## src/rtl/clock_divider_mc_if.sv

```systemverilog
// Control/output bundle for clock_divider_mc: per-channel load/stop/mode
// strobes in, tick and mode-dependent outputs back.
interface clock_divider_mc_if #(
  parameter int p_CHANNELS = 4,
  parameter int p_WIDTH    = 32
);
  logic                  i_sync;
  logic [p_CHANNELS-1:0] i_load;
  logic [p_WIDTH-1:0]    i_div;
  logic [p_CHANNELS-1:0] i_stop;
  logic [p_CHANNELS-1:0] i_mode;
  logic [p_CHANNELS-1:0] o_tick;
  logic [p_CHANNELS-1:0] o_out;

  modport master (output i_sync, i_load, i_div, i_stop, i_mode,
                  input  o_tick, o_out);
  modport slave  (input  i_sync, i_load, i_div, i_stop, i_mode,
                  output o_tick, o_out);
endinterface

```

## src/rtl/clock_divider_mc.sv

```systemverilog
// Multi-channel programmable divider / tick generator with per-channel stop and load.
// Define CLOCK_DIV_SQUARE_EN to add the 50% square output selected by i_mode.
module clock_divider_mc_ch #(
  parameter int          p_WIDTH       = 32,
  parameter int unsigned p_DEFAULT_DIV = 50000000
) (
  input  logic               i_clk,
  input  logic               i_rst,
  input  logic               i_sync,
  input  logic               i_load,
  input  logic [p_WIDTH-1:0] i_div,
  input  logic               i_stop,
  input  logic               i_mode,
  output logic               o_tick,
  output logic               o_out
);
  localparam logic [p_WIDTH-1:0] DEF_DIV = p_WIDTH'(p_DEFAULT_DIV);

  typedef enum logic [1:0] {RUN = 2'b00, STOP = 2'b01, WRAP = 2'b10} state_t;

  state_t             state;
  logic [p_WIDTH-1:0] div_reg;
  logic [p_WIDTH-1:0] cnt;
  logic [p_WIDTH-1:0] term;
  logic               at_term;

  // A divisor of 0 behaves as 1, so the terminal count is 0 in both cases.
  assign term    = (div_reg == '0) ? '0 : div_reg - 1'b1;
  assign at_term = (cnt == term);

  // Leaving STOP evaluates the terminal count on the same edge, so a stop
  // that lands on D-1 only stretches the period and never drops the tick.
  always_ff @(posedge i_clk) begin
    if (i_rst) begin
      state   <= RUN;
      div_reg <= DEF_DIV;
      cnt     <= '0;
    end else if (i_sync) begin
      state <= i_stop ? STOP : RUN;
      cnt   <= '0;
    end else if (i_load) begin
      div_reg <= i_div;
      cnt     <= '0;
      state   <= i_stop ? STOP : RUN;
    end else if (i_stop) begin
      state <= STOP;
    end else if (at_term) begin
      state <= WRAP;
      cnt   <= '0;
    end else begin
      state <= RUN;
      cnt   <= cnt + 1'b1;
    end
  end

  // The WRAP state lasts exactly one cycle per period and is the tick.
  assign o_tick = (state == WRAP);

`ifdef CLOCK_DIV_SQUARE_EN
  logic sq;
  logic mode_q;

  always_ff @(posedge i_clk) begin
    if (i_rst) begin
      sq     <= 1'b0;
      mode_q <= 1'b0;
    end else begin
      mode_q <= i_mode;
      if (i_sync)
        sq <= 1'b0;
      else if (!i_load && !i_stop && at_term)
        sq <= ~sq;
    end
  end

  assign o_out = mode_q ? sq : o_tick;
`else
  logic unused_mode;
  assign unused_mode = i_mode;
  assign o_out       = o_tick;
`endif
endmodule

module clock_divider_mc #(
  parameter int          p_CHANNELS    = 4,
  parameter int          p_WIDTH       = 32,
  parameter int unsigned p_DEFAULT_DIV = 50000000
) (
  input  logic              i_clk,
  input  logic              i_rst,
  clock_divider_mc_if.slave bus
);
  logic [p_CHANNELS-1:0] tick;
  logic [p_CHANNELS-1:0] out;

  for (genvar c = 0; c < p_CHANNELS; c++) begin : g_ch
    clock_divider_mc_ch #(
      .p_WIDTH       (p_WIDTH),
      .p_DEFAULT_DIV (p_DEFAULT_DIV)
    ) u_ch (
      .i_clk  (i_clk),
      .i_rst  (i_rst),
      .i_sync (bus.i_sync),
      .i_load (bus.i_load[c]),
      .i_div  (bus.i_div),
      .i_stop (bus.i_stop[c]),
      .i_mode (bus.i_mode[c]),
      .o_tick (tick[c]),
      .o_out  (out[c])
    );
  end

  assign bus.o_tick = tick;
  assign bus.o_out  = out;
endmodule

```

## src/flat_wrapper.sv

```systemverilog
// flat-port wrapper written by rule: the top's interface ports become plain ports
module clock_divider_mc_flat 
#(
  parameter int          p_CHANNELS    = 4,
  parameter int          p_WIDTH       = 32,
  parameter int unsigned p_DEFAULT_DIV = 50000000
)
  (i_clk, i_rst, bus_i_sync, bus_i_load, bus_i_div, bus_i_stop, bus_i_mode, bus_o_tick, bus_o_out);
  clock_divider_mc_if #(.p_CHANNELS(p_CHANNELS), .p_WIDTH(p_WIDTH)) bus_i ();
  input  logic i_clk;
  input  logic i_rst;
  input wire logic [$bits(bus_i.i_sync)-1:0] bus_i_sync;
  input wire logic [$bits(bus_i.i_load)-1:0] bus_i_load;
  input wire logic [$bits(bus_i.i_div)-1:0] bus_i_div;
  input wire logic [$bits(bus_i.i_stop)-1:0] bus_i_stop;
  input wire logic [$bits(bus_i.i_mode)-1:0] bus_i_mode;
  output wire logic [$bits(bus_i.o_tick)-1:0] bus_o_tick;
  output wire logic [$bits(bus_i.o_out)-1:0] bus_o_out;
  assign bus_i.i_sync = bus_i_sync;
  assign bus_i.i_load = bus_i_load;
  assign bus_i.i_div = bus_i_div;
  assign bus_i.i_stop = bus_i_stop;
  assign bus_i.i_mode = bus_i_mode;
  assign bus_o_tick = bus_i.o_tick;
  assign bus_o_out = bus_i.o_out;
  clock_divider_mc #(.p_CHANNELS(p_CHANNELS), .p_WIDTH(p_WIDTH), .p_DEFAULT_DIV(p_DEFAULT_DIV)) u_core (.i_clk(i_clk), .i_rst(i_rst), .bus(bus_i));
endmodule
```

## config.mk

```make
export PLATFORM = asap7
export DESIGN_NAME = clock_divider_mc_flat
export DESIGN_NICKNAME = d
export VERILOG_FILES = /design/src/rtl/clock_divider_mc_if.sv /design/src/rtl/clock_divider_mc.sv /design/src/flat_wrapper.sv
export SDC_FILE = /design/constraint.sdc
export NUM_CORES = 1
export LEC_CHECK = 0
export ABC_CLOCK_PERIOD_IN_PS = 340
export BUFFER_PORTS_ARGS = -buffer_cell BUFx4_ASAP7_75t_R
export CAP_MARGIN = 20
export CELL_PAD_IN_SITES_DETAIL_PLACEMENT = 0
export CELL_PAD_IN_SITES_GLOBAL_PLACEMENT = 1
export CORE_ASPECT_RATIO = 1.75
export CORE_MARGIN = 2
export CORE_UTILIZATION = 35
export CORNER = BC
export DETAILED_ROUTE_END_ITERATION = 12
export PLACE_DENSITY = 0.7
export SYNTH_ARGS = -nofsm -noshare
export SYNTH_HDL_FRONTEND = slang
export SYNTH_HIERARCHICAL = 1
export SYNTH_MINIMUM_KEEP_SIZE = 0
export SYNTH_SLANG_ARGS = --single-unit
```

## constraint.sdc

```tcl
# times in ps, capacitances in fF
create_clock -name i_clk -period 340 [get_ports i_clk]
set_input_delay 17 -clock i_clk [delete_from_list [all_inputs] [get_ports i_clk]]
set_output_delay 17 -clock i_clk [all_outputs]
set_load 2 [all_outputs]
```

== Word-level counts from Yosys, hierarchy flattened ==
Index checks and enable logic that the tools add are counted.

* Multiplexer cells: 28
* Shift-type cells: 0
* $lt $le $gt $ge: 0
* Add/sub/neg operators: 8
* Bitwise gates (word level): 1
* Div/mod/pow operators: 0
* Reductions and logical operators: 12
* Equal/unequal tests: 8
* $mul: 0

{| class="wikitable"
|+ Operators by type and width
! cell !! number
|-
| two-way mux 32 bit || 8
|-
| adder 32 x 1 -> 32 bit (second input constant) || 4
|-
| == test 32 bit || 4
|-
| zero test 32 bit || 4
|-
| subtractor 32 x 1 -> 32 bit (second input constant) || 4
|-
| two-way mux 2 bit || 16
|-
| OR reduction 3 bit || 4
|-
| == test 2 bit (second input constant) || 4
|-
| AND reduction 2 bit || 4
|-
| two-way mux 1 bit || 4
|-
| inverter 1 bit || 1
|}

* Memories kept: 0
* Bits in latches: 0
* Bits of input ports: 47
* Output and inout bits: 8
* ROM bits: 0
* Logic and storage cells: 69
* Memory bits (writable): 0
* Register bits: 264

== Logic depth before layout (Yosys ltp) ==
Gate-level depths: netlist of the first run.

* Depth after elaboration: 7
* Gate-level depth with buffers: 12
* Mapped depth without buffers: 9

== Cells and area by module ==
Netlist of the first run, hierarchy kept.

{| class="wikitable"
|+ By module, submodules not included
! module !! area an instance (sq um) !! cells an instance !! instances !! seq. area each (sq um)
|-
| clock_divider_mc_ch (u_core.g_ch[0].u_ch ...) || 76.691 || 605 || 3 || 19.246
|-
| clock_divider_mc_ch (u_core.g_ch[3].u_ch) || 63.350 || 496 || 1 || 19.246
|}

== Worst setup path before layout of the first run ==
OpenSTA, ideal clock, no wires.

* Path kind: register -> register
* Start: reg u_core.g_ch[3].u_ch.cnt[0]
* End: reg u_core.g_ch[3].u_ch.cnt[31]
* Period minus slack after synthesis: 356.4 ps
* Stages on the path, launching flop included: 11
* Data required time: 324.8 ps
* Library setup time: 15.2 ps
* Arrival time: 341.2 ps
* Setup slack: -16.4 ps
* Path buffers: 1
* Cells stage by stage: DFFHQNx1 -> OR5x1 -> OR5x1 -> BUFx3 -> OR4x2 -> OR4x1 -> OR2x2 -> OR5x1 -> OR3x1 -> XNOR2x1 -> AND3x2

* Longest elaborated chain between the ends: 2
* Elaborated cells on any way between the ends: 3
* Classes of those cells: add/sub (1); eq/ne (1); mux (1)

{| class="wikitable"
|+ Ends and longest elaborated chain
! what !! RTL line !! text
|-
| from (decl) || clock_divider_mc.sv:23 || <nowiki>logic [p_WIDTH-1:0] cnt;</nowiki>
|-
| from (signal assigned) || clock_divider_mc.sv:52 || <nowiki>cnt <= cnt + 1'b1;</nowiki>
|-
| adder 32 x 1 -> 32 bit or == test 32 bit (tied branches) || clock_divider_mc.sv:52, clock_divider_mc.sv:29 ||
|-
| two-way mux 32 bit (*) || clock_divider_mc.sv:47 || <nowiki>end else if (at_term) begin</nowiki>
|}

Every way passes the cells marked *; elsewhere a longest branch is shown, timed or not.
A chain may end at the register's enable or synchronous reset.

== Worst setup path after layout of the first run ==
* Start: reg u_core.g_ch[2].u_ch.div_reg[1]
* End: reg u_core.g_ch[2].u_ch.cnt[3]

* Longest elaborated chain between the ends: 4
* Elaborated cells on any way between the ends: 5
* Classes of those cells: add/sub (1); eq/ne (1); mux (2); reduce/logical (1)

{| class="wikitable"
|+ Ends and longest elaborated chain
! what !! RTL line !! text
|-
| from (decl) || clock_divider_mc.sv:22 || <nowiki>logic [p_WIDTH-1:0] div_reg;</nowiki>
|-
| from (signal assigned) || clock_divider_mc.sv:42 || <nowiki>div_reg <= i_div;</nowiki>
|-
| subtractor 32 x 1 -> 32 bit or zero test 32 bit (tied branches) || clock_divider_mc.sv:28 || <nowiki>assign term = (div_reg == '0) ? '0 : div_reg - 1'b1;</nowiki>
|-
| two-way mux 32 bit (*) || clock_divider_mc.sv:28 ||
|-
| == test 32 bit (*) || clock_divider_mc.sv:29 || <nowiki>assign at_term = (cnt == term);</nowiki>
|-
| two-way mux 32 bit (*) || clock_divider_mc.sv:47 ||
|-
| to (signal assigned) || clock_divider_mc.sv:52 ||
|-
| to (decl) || clock_divider_mc.sv:23 ||
|}

Marked as above.

==> metrics.csv, run 1 <==
metric,value,unit
Slew HR,70.43,%
Final Slew Violations,0,
ys flop type,DFFHQNx1,
maximum clock insertion buffer count,3,
pre-CTS WS,1.923,ps
library cells used by synthesis,44,
DR WL M3,4839,um
vias per inst,8.185,
DRT antenna net count,0,
initial core utilization,35.33,%
GPL Wtd Cong,0.6098,
layout overhead on the synthesized area,12.46,%
Peak supply drop,4.056,mV
endpoint class of the critical path,register,
drt wl/cell,2.859,um
vias in the first global route,21680,
DP Wirelength,6535,um
wire length on M2,2608,um
"flops & latches, synth",264,
die area,1095,um2
Die Y,42.30,um
register area share after synthesis,26.24,%
unrepaired setup endpoints after global routing,true,
row count,141,
WP data arrival,400,ps
CP Max Fanout,10,
Final Core Density,39.73,%
Leakage,226.6,nW
CTS Buf Count,15,
placed cell count,2714,
routed wire length,8219,um
CTS tree,done,
Pre-Repair DR Iteration Count,4,
# IOs,55,
setup violators final,0,
ANT cells,0,
Die X,25.89,um
initial DRC count,509,
clk sink count,264,
PnR worst setup slack,2.031,ps
CP Data Required Time,402,ps
"commonest cells after routing, fill and taps aside","BUFx3, DFFHQNx1, AO21x1",
Fin. Hold Viols,0,
"most common cell after layout, fill and taps aside",BUFx3,
Netlist Area Pre-Place,293.4,um2
critical path class,register to register,
layout net count,2631,
CTS Root Cell,BUFx8,
max_cap viols,0,
CTS H-tree lvls,1,
syn_area_per_cell,0.1270,um2
Bufs and invs on worst path,3,
Core ar.,830.5,um2
final cell count without fillers,2875,
largest net degree at the start of global routing,38,
# port buffers,50,
Synth warnings,37,
fmax,2959,MHz
Via Count,23530,
status,completed,
Fin Hold WS,0.9680,ps
grt ovf,0,
Final Cycle Share,99.40,%
Worst Skew,7.817,ps
worst skew pair latency,70,ps
first-pass GRT wire length,12110,um
Routed M4 length,448,um
Final Critical Period,338.0,ps
pwr dens,8814,nW/um2
cell family with most CP delay,simple AND/OR/NAND/NOR gates,
CP max stage cell,OR5x2,
worst hold path class,input pin to register,
"FFs w/ async S/R, synth",0,%
CP Launch Type,register,
CP peak stage delay,44,ps
cells traversed along the worst timing path,"AND4x2, BUFx4f, AND4x2, BUFx3, AOI21x1, OR4x1, AND2x2, OR4x1, OR5x2, BUFx3, AND4x2",
DRC viols,0,
Post-Syn Nets,2358,
Fill cells,4034,
share of cells above drive strength 1,40.38,%
cells after synthesis,2311,
"Reg clk slew, reported paths",23,ps
worst slew pin tran,94.63,ps
Tot GR Track Use,8.574,%
CP most frequent cell,AND4x2,
==> cell type report <==
type / count / area, um2 / area share, %
clock buffers: 18 / 5.278 / 1.600
clock inverters: 8 / 1.429 / 0.4330
inverters: 133 / 5.817 / 1.763
multi-input cells: 1725 / 192.7 / 58.40
flip-flops and latches: 264 / 77.10 / 23.37
well taps: 282 / 8.223 / 2.492
repair buffers: 445 / 39.44 / 11.95
==> metal layers <==
layer / global-route usage [%] / vias up / part of all wire, %
M7: 0.09032 / - / 0.12
M6: 0.005547 / 2 / 0
M5: 2.390 / 2 / 3.8
M4: 1.243 / 145 / 5.5
M3: 21.61 / 1023 / 59
M2: 15.34 / 13220 / 32
M1: - / 9137 / -
==> cells in the mapped netlist, types with 13 or more instances <==
library cell,n,share of area [%]
XNOR2x2,91,5.0
AND4x2,75,3.0
NAND3x1,45,2.5
INVx1,133,2.0
BUFx3,36,1.1
OAI21x1,67,2.7
AO221x1,13,0.65
AOI211x1,21,1.3
OR3x1,126,3.8
AOI21x1,74,2.9
NOR2x1,38,1.1
AND3x2,49,1.7
BUFx6f,22,1.1
OA21x2,30,1.0
AND5x1,37,1.5
BUFx2,116,2.9
AND3x1,151,4.5
AO31x2,23,1.8
NAND2x1,152,4.5
AO21x1,176,5.2
XOR2x2,54,3.0
OR2x2,22,0.66
AND2x2,77,2.3
OR4x1,64,2.2
AND4x1,118,4.1
OA211x2,101,4.0
DFFHQNx1,264,26
OR5x1,53,2.1
==> logic make-up after synthesis <==
group                     synth area share [%]
and+or+nand+nor                          35.31
AOI/OAI and AO/OA                        22.14
xor gates and xnor gates                 7.985
buffers and inverters                    8.323
DFF                                      26.24
==> power by group <==
part	switching, mW	internal (mW)
Clock	0.468	0.466
Combinational	0.366	0.367
Sequential	0.0319	1.21
Total	0.866	2.04
==> worst register-to-register path, stage delays in order (launching register included) <==
cell	delay (ps)
DFFHQNx1	41
AND4x2	41
BUFx4f	26
AND4x2	36
BUFx3	22
AOI21x1	8
OR4x1	30
AND2x2	17
OR4x1	22
OR5x2	44
BUFx3	24
AND4x2	19
==> final timing paths <==
| kind | slack, ps | cells after the start | startpoint | to |
|---|---|---|---|---|
| max | 2 | 11 | u_core/g_ch[2].u_ch/div_reg[1] | u_core/g_ch[2].u_ch/cnt[3] |
| max reg2reg | 2 | 11 | u_core/g_ch[2].u_ch/div_reg[1] | u_core/g_ch[2].u_ch/cnt[3] |
| min reg2reg | 51 | 2 | u_core/g_ch[2].u_ch/cnt[8] | u_core/g_ch[2].u_ch/cnt[9] |
| min | 1 | 4 | bus_i_div[23] | u_core/g_ch[0].u_ch/div_reg[23] |
==> per-stage QoR <==
stage / total power [mW] / cell area, um2 / TNS, ps
4_1_cts: 2.890 / 326.7 / 0
3_3_place_gp: 1.951 / 312.1 / 0
5_1_grt: 2.975 / 330.0 / -11.58
6_report: 2.908 / 330.0 / 0
3_5_place_dp: 1.956 / 312.1 / 0
2_1_floorplan: 1.833 / 293.6 / -16.62
==> what timing repair did <==
item / CTS / global route
endpoints found under the setup margin: 26 / 127
gates cloned: 0 / 2
hold buffers: 105 / 0
resized for setup: 3 / 24
pin swaps: 0 / 6
hold endpoints to repair: 146 / 0
setup buffers: 2 / 26
(Power assumes the default switching activity.)
==> run 2: changes to the inputs <==
--- a/config.mk
+++ b/config.mk
@@ -5,6 +5,7 @@
 export SDC_FILE = /design/constraint.sdc
 export NUM_CORES = 1
 export LEC_CHECK = 0
+export ABC_AREA = 1
 export ABC_CLOCK_PERIOD_IN_PS = 340
 export BUFFER_PORTS_ARGS = -buffer_cell BUFx4_ASAP7_75t_R
 export CAP_MARGIN = 20
@@ -15,7 +16,8 @@
 export CORE_UTILIZATION = 35
 export CORNER = BC
 export DETAILED_ROUTE_END_ITERATION = 12
-export PLACE_DENSITY = 0.7
+export PLACE_DENSITY = 0.71
+export RECOVER_POWER = 50
 export SYNTH_ARGS = -nofsm -noshare
 export SYNTH_HDL_FRONTEND = slang
 export SYNTH_HIERARCHICAL = 1
==> run 2 against run 1 <==
Combinational power down 6.0%. Total power is 2.4% lower. Clock skew decreased by 0.88 ps. Clock power down 4.4%. Final area decreased by 3.1%. Cell count rose by 1.4%. Global-route usage is 1.4 points lower. Sequential power about the same. Die area decreased by 1.8%. First-iteration DRC count shrank 54%. Core utilization down 0.30 points. Non-clock buffer count is 147 lower.
==> metrics.csv, run 2 <==
metric,value,unit,change
WP data arrival,387,ps,-12 ps
layout overhead on the synthesized area,11.28,%,
worst hold path class,input pin to register,,
fmax,3021,MHz,+2.1%
PnR worst setup slack,9.024,ps,+6.993 ps
endpoint class of the critical path,register,,
placed cell count,2742,,+1.0%
Hold Path Sink,u_core/g_ch[3].u_ch/div_reg[27],,
die area,1075,um2,-1.8%
Peak supply drop,4.066,mV,+0.27%
Die X,25.66,um,-0.89%
r2r endpoint,u_core/g_ch[0].u_ch/cnt[29],,
Final Cycle Share,97.35,%,-2.1 points
"flops & latches, synth",264,,unchanged
Slew HR,53.76,%,-17 points
RR Startpoint,u_core/g_ch[0].u_ch/div_reg[6],,
"FFs w/ async S/R, synth",0,%,unchanged
Leakage,206.2,nW,-9.0%
max_cap viols,0,,unchanged
length in cells of the worst reg-to-reg path,15,,+4
worst slew pin tran,148.0,ps,+53.35 ps
Core ar.,810.6,um2,-2.4%
initial core utilization,35.44,%,+0.11 points
commonest cells in the netlist,"NAND2x1, NOR2x1, INVx1",,
unrepaired setup endpoints after global routing,false,,
ANT cells,0,,unchanged
Switch Pwr,834.7,uW,-3.6%
Worst Skew,6.939,ps,-0.8776 ps
register area share after synthesis,26.80,%,+0.56 points
CTS Buf Count,15,,unchanged
Pre-Repair DR Iteration Count,4,,unchanged
Synth warnings,37,,unchanged
routed wire length,6619,um,-19%
worst skew pair latency,68,ps,-2 ps
largest net degree at the start of global routing,41,,+7.9%
GPL Wtd Cong,0.5987,,-1.8%
Post-Syn Nets,2436,,+3.3%
Hold Crit Start,bus_i_div[27],,
Final Instance Area,319.7,um2,-3.1%
Setup TNS,0,ps,unchanged
"most common cell after layout, fill and taps aside",NAND2x1,,
Pint,2.004,mW,-1.8%
Comb power frac,24.3,%,-0.9 points
DRT antenna net count,0,,unchanged
critical path class,register to register,,
post-synth top area cell,DFFHQNx1,,
Fin. Hold Viols,0,,unchanged
Clock Power Share,31.4,%,-0.7 points
Final Critical Period,331.0,ps,-6.993 ps
final cell count without fillers,2915,,+1.4%
Yosys top cell area share,26.80,%,+0.56 points
cells after synthesis,2389,,+3.4%
Die Y,41.90,um,-0.96%
switching share of power,29.40,%,-0.38 points
setup violators final,0,,unchanged
row count,139,,-1.4%
# IOs,55,,unchanged
first-pass GRT wire length,9984,um,-18%
Via Count,19030,,-19%
Placed Area,301.8,um2,-3.3%
drt wl/cell,2.271,um,-21%
"commonest cells after routing, fill and taps aside","NAND2x1, NOR2x1, INVx1",,
layout net count,2675,,+1.7%
Synth area leaders,"DFFHQNx1, XOR2x2, NAND2x1",,
ys flop type,DFFHQNx1,,
grt ovf,0,,unchanged
library cells used by synthesis,29,,-34%
"Reg clk slew, reported paths",15,ps,-7 ps
CTS tree,done,,
CTS H-tree lvls,1,,unchanged
syn_area_per_cell,0.1202,um2,-5.3%
Tot GR Track Use,7.216,%,-1.4 points
CP Launch Type,register,,
initial DRC count,234,,-54%
DP Wirelength,5328,um,-18%
status,completed,,
share of cells above drive strength 1,31.55,%,-8.8 points
WHS Path Cells,4,,unchanged
Reg2Reg Setup Slack,9,ps,+7 ps
vias in the first global route,18400,,-15%
clk sink count,264,,unchanged
CP Max Fanout,19,,+9
maximum clock insertion buffer count,3,,unchanged
pre-CTS WS,12.14,ps,+10.22 ps
Reg power frac,44.3,%,+1.6 points
most common cell in the netlist,NAND2x1,,
Netlist Area Pre-Place,287.3,um2,-2.1%
DRC viols,0,,unchanged
# port buffers,50,,unchanged
pwr dens,8882,nW/um2,+0.77%
CTS Root Cell,BUFx8,,
CP Data Required Time,396,ps,-5 ps
vias per inst,6.528,,-20%
Final Slew Violations,0,,unchanged
[run 2: routing by layer]
| layer | up-vias | global-route usage, % | wire, um |
|---|---|---|---|
| M1 | 7948 | - | - |
| M2 | 10520 | 13.36 | 2225 |
| M3 | 481 | 18.35 | 3954 |
| M4 | 78 | 0.9077 | 270 |
| M5 | 0 | 1.511 | 168 |
| M6 | 0 | 0 | 0 |
| M7 | - | 0 | 0 |
[run 2: cells by family (layout without fill, tap and decap cells)]
family,count (synthesis),in the layout,share of synthesized area (%)
flip-flops,264,264,26.80
AO/OA/AOI/OAI,471,471,17.10
XOR/XNOR,247,247,13.81
AND/OR/NAND/NOR,1031,1031,34.91
buffers and inverters,376,624,7.380
[run 2: through the flow]
| step | hold WS, ps | power (mW) | utilization (%) |
|---|---|---|---|
| after floorplan | 22.57 | 1.826 | - |
| final | 5.019 | 2.839 | 39.44 |
| after CTS | 1.489 | 2.841 | 39.01 |
| after global routing | 1.575 | 2.912 | 39.44 |
| after global placement | 43.23 | 1.938 | 37.23 |
| after detailed placement | 43.51 | 1.939 | 37.23 |
[run 2: power groups by stage]
stage               Clock (mW)  Combinational [mW]  Sequential [mW]
finish                   0.893               0.689             1.26
global placement             0               0.640             1.30
global route             0.938               0.716             1.26
detailed placement           0               0.641             1.30
floorplan                    0               0.519             1.31
CTS                      0.907               0.674             1.26
[run 2: layout make-up]
type | count | area, um2
clock buffer | 21 | 5.380
multi-input combinational | 1749 | 189.6
inverter | 300 | 13.12
timing repair buffer | 298 | 25.78
clock inverter | 5 | 0.6853
tap | 278 | 8.106
sequential | 264 | 77.06
fill | 3968 | 491.0
[run 2: worst max path at each step]
stage	startpoint	to	slack, ps	cells past startpoint
2_1_floorplan	u_core/g_ch[0].u_ch/div_reg[0]	u_core/g_ch[0].u_ch/cnt[10]	14	15
3_3_place_gp	u_core/g_ch[0].u_ch/div_reg[6]	u_core/g_ch[0].u_ch/cnt[0]	15	15
3_5_place_dp	u_core/g_ch[2].u_ch/div_reg[1]	u_core/g_ch[2].u_ch/cnt[14]	12	15
4_1_cts	u_core/g_ch[2].u_ch/div_reg[3]	u_core/g_ch[2].u_ch/cnt[14]	6	14
5_1_grt	u_core/g_ch[3].u_ch/div_reg[1]	u_core/g_ch[3].u_ch/cnt[30]	0.2	15
6_report	u_core/g_ch[0].u_ch/div_reg[6]	u_core/g_ch[0].u_ch/cnt[29]	9	15
[run 2: worst max-delay path, stage by stage (launching register included)]
cell and delay, ps:
DFFHQNx1 52, NAND2x1 27, NOR2x1 22, NAND2x1 28
NOR2x1 23, NAND2x1 16, NOR2x1 10, OAI21x1 11
XOR2x2 26, NOR2x1 8, NAND2x1 10, NOR2x1 13
NAND2x1 15, OAI21x1 13, BUFx6f 21, NOR2x1 12
[run 2: what timing repair did]
action,CTS,global route
endpoints found under the setup margin,0,46
setup buffers,0,28
endpoints found under the hold margin,150,3
gates resized for setup,0,17
hold buffers,115,3
==> run 3: changes to the inputs <==
--- a/config.mk
+++ b/config.mk
@@ -15,6 +15,7 @@
 export CORE_MARGIN = 2
 export CORE_UTILIZATION = 35
 export CORNER = BC
+export CTS_BUF_LIST = BUFx8_ASAP7_75t_R
 export DETAILED_ROUTE_END_ITERATION = 12
 export PLACE_DENSITY = 0.71
 export RECOVER_POWER = 50
@@ -23,3 +24,4 @@
 export SYNTH_HIERARCHICAL = 1
 export SYNTH_MINIMUM_KEEP_SIZE = 0
 export SYNTH_SLANG_ARGS = --single-unit
+export TNS_END_PERCENT = 1
==> run 3 against run 2 <==
Flip-flop and latch count stayed put. Largest power group unchanged. Die area stayed put. Critical path type unchanged. Final area hardly changed. Non-clock buffer count is 10 lower. Highest routed layer unchanged.
==> metrics.csv, run 3 (synthesized netlist as in run 2, its figures left out) <==
metric,value,unit,change
max_cap viols,0,,unchanged
Peak supply drop,2.911,mV,-28%
row count,139,,unchanged
grt peak-use layer,M3,,
Core ar.,810.6,um2,unchanged
Via Count,19180,,+0.79%
Fin Hold WS,5.524,ps,+0.5050 ps
Worst Skew,4.545,ps,-2.395 ps
routing usage on M3,18.68,%,+0.33 points
worst skew pair latency,69,ps,about the same
CP max stage cell,DFFHQNx1,,
setup violators final,0,,unchanged
CP Launch Type,register,,
Tot GR Track Use,7.296,%,+0.080 points
# IOs,55,,unchanged
CTS Buf Count,29,,+14
clk sink count,264,,unchanged
worst setup path startpoint,u_core/g_ch[2].u_ch/div_reg[17],,
Die X,25.66,um,unchanged
CTS Root Cell,BUFx8,,
CTS H-tree lvls,1,,unchanged
vias in the first global route,18570,,+0.93%
Leakage,205.4,nW,-0.39%
Pre-Repair DR Iteration Count,4,,unchanged
CP Data Required Time,395,ps,-2 ps
CP peak stage delay,42,ps,-11 ps
maximum clock insertion buffer count,3,,unchanged
die area,1075,um2,unchanged
Final Slew Violations,0,,unchanged
DP Wirelength,5328,um,unchanged
WHS Path Cells,4,,unchanged
# port buffers,50,,unchanged
worst slew pin tran,146.1,ps,-1.884 ps
routed wire length,6668,um,+0.74%
"Reg clk slew, reported paths",13,ps,-2 ps
Final Critical Period,334.9,ps,+3.910 ps
pwr dens,9009,nW/um2,+1.4%
initial core utilization,35.44,%,unchanged
global-route track usage on M4,0.9713,%,+0.064 points
layout overhead on the synthesized area,11.33,%,about the same
critical path class,register to register,,
Reg2Reg Setup Slack,5,ps,-4 ps
Final Core Density,39.45,%,about the same
DRC viols,0,,unchanged
drt wl/cell,2.275,um,+0.19%
"most common cell after layout, fill and taps aside",NAND2x1,,
cells traversed along the worst timing path,"NAND2x1, NOR2x2, NAND2x2, NOR2x2, NAND3x2, BUFx6f, BUFx4f, NAND2x1, XOR2x2, NOR2x1, NAND2x1, NOR2x1, NAND2x1, OAI21x1, BUFx10, NOR2x1",,
Hold Crit Start,bus_i_div[31],,
DR WL M3,3993,um,+0.99%
worst hold path class,input pin to register,,
ANT cells,0,,unchanged
CP most frequent cell,NAND2x1,,
endpoint class of the critical path,register,,
layout net count,2679,,+0.15%
WP data arrival,389,ps,+2 ps
Die Y,41.90,um,unchanged
RR Startpoint,u_core/g_ch[2].u_ch/div_reg[17],,
largest net degree at the start of global routing,41,,unchanged
Slew HR,54.35,%,+0.59 points
Fill cells,4010,,+1.1%
Final Cycle Share,98.50,%,+1.1 points
first-pass GRT wire length,10080,um,+0.96%
initial DRC count,305,,+30%
CTS tree,done,,
CP Max Fanout,27,,+8
DRT antenna net count,0,,unchanged
length in cells of the worst reg-to-reg path,16,,+1
Final Instance Area,319.8,um2,about the same
Placed Area,301.8,um2,unchanged
grt ovf,0,,unchanged
vias per inst,6.544,,+0.24%
fmax,2986,MHz,-1.2%
Routed M4 length,282,um,+4.4%
Fin. Hold Viols,0,,unchanged
"commonest cells after routing, fill and taps aside","NAND2x1, NOR2x1, INVx1",,
status,completed,,
wire length on M2,2221,um,-0.18%
share of cells above drive strength 1,31.55,%,about the same
grt M2 use,13.28,%,-0.078 points
GPL Wtd Cong,0.5987,,unchanged
[run 3: changes by cell type in the layout (fill, tap and decap cells not counted), moves of 5 or more]
cell and delta:
BUFx8 +33, BUFx16f -12, BUFx3 -8, INVx1 +7, INVx2 +5
[run 3: stage by stage]
| step | setup TNS (ps) | power, mW | setup slack, ps | std cells |
|---|---|---|---|---|
| 3_3_place_gp | 0 | 1.938 | 14.91 | 2742 |
| 2_1_floorplan | 0 | 1.826 | 14.20 | 2389 |
| 4_1_cts | 0 | 2.888 | 7.837 | 2910 |
| 5_1_grt | -4.052 | 2.966 | -1.608 | 2931 |
| 6_report | 0 | 2.881 | 5.114 | 2931 |
| 3_5_place_dp | 0 | 1.939 | 12.14 | 2742 |
[run 3: repair_timing]
item | CTS | global route
hold buffers | 116 | 0
endpoints found under the hold margin | 150 | 0
resized for setup | 0 | 12
setup buffers | 0 | 21
endpoints found under the setup margin | 0 | 21
[run 3: layout make-up]
| cell class | instances | area (um2) | share of cell area, % |
|---|---|---|---|
| multi-input combinational | 1749 | 189.5 | 59.25 |
| clock inverter | 16 | 0.8894 | 0.2781 |
| inverter | 300 | 13.12 | 4.103 |
| sequential | 264 | 77.01 | 24.08 |
| timing repair buffer | 288 | 24.89 | 7.782 |
| clock buffer | 36 | 6.299 | 1.969 |
| tap | 278 | 8.106 | 2.535 |
[run 3: path summary, 6_finish.rpt]
| check | to |
|---|---|
| setup / recovery | u_core/g_ch[2].u_ch/cnt[14] |
| hold / removal | u_core/g_ch[0].u_ch/div_reg[31] |
| setup reg to reg | u_core/g_ch[2].u_ch/cnt[14] |
| hold reg to reg | u_core/g_ch[0].u_ch/cnt[23] |
[run 3: routing by layer]
layer,share of wire [%],vias up
M3,60,502
M1,-,7968
M2,33,10610
M7,0,-
M4,4.2,100
M6,0,0
M5,2.6,0
[run 3: worst max-delay path, delay by kind of cell (launching register included)]
kind                   cells  cell delay, ps
AO/OA/AOI/OAI              1              12
buffers and inverters      3              59
flip-flops                 1              42
AND/OR/NAND/NOR           11             160
XOR/XNOR                   1              24
[run 3: power breakdown]
part | switching, mW | internal (mW)
logic | 0.349 | 0.335
clock network | 0.444 | 0.491
registers | 0.0434 | 1.22
total | 0.837 | 2.04
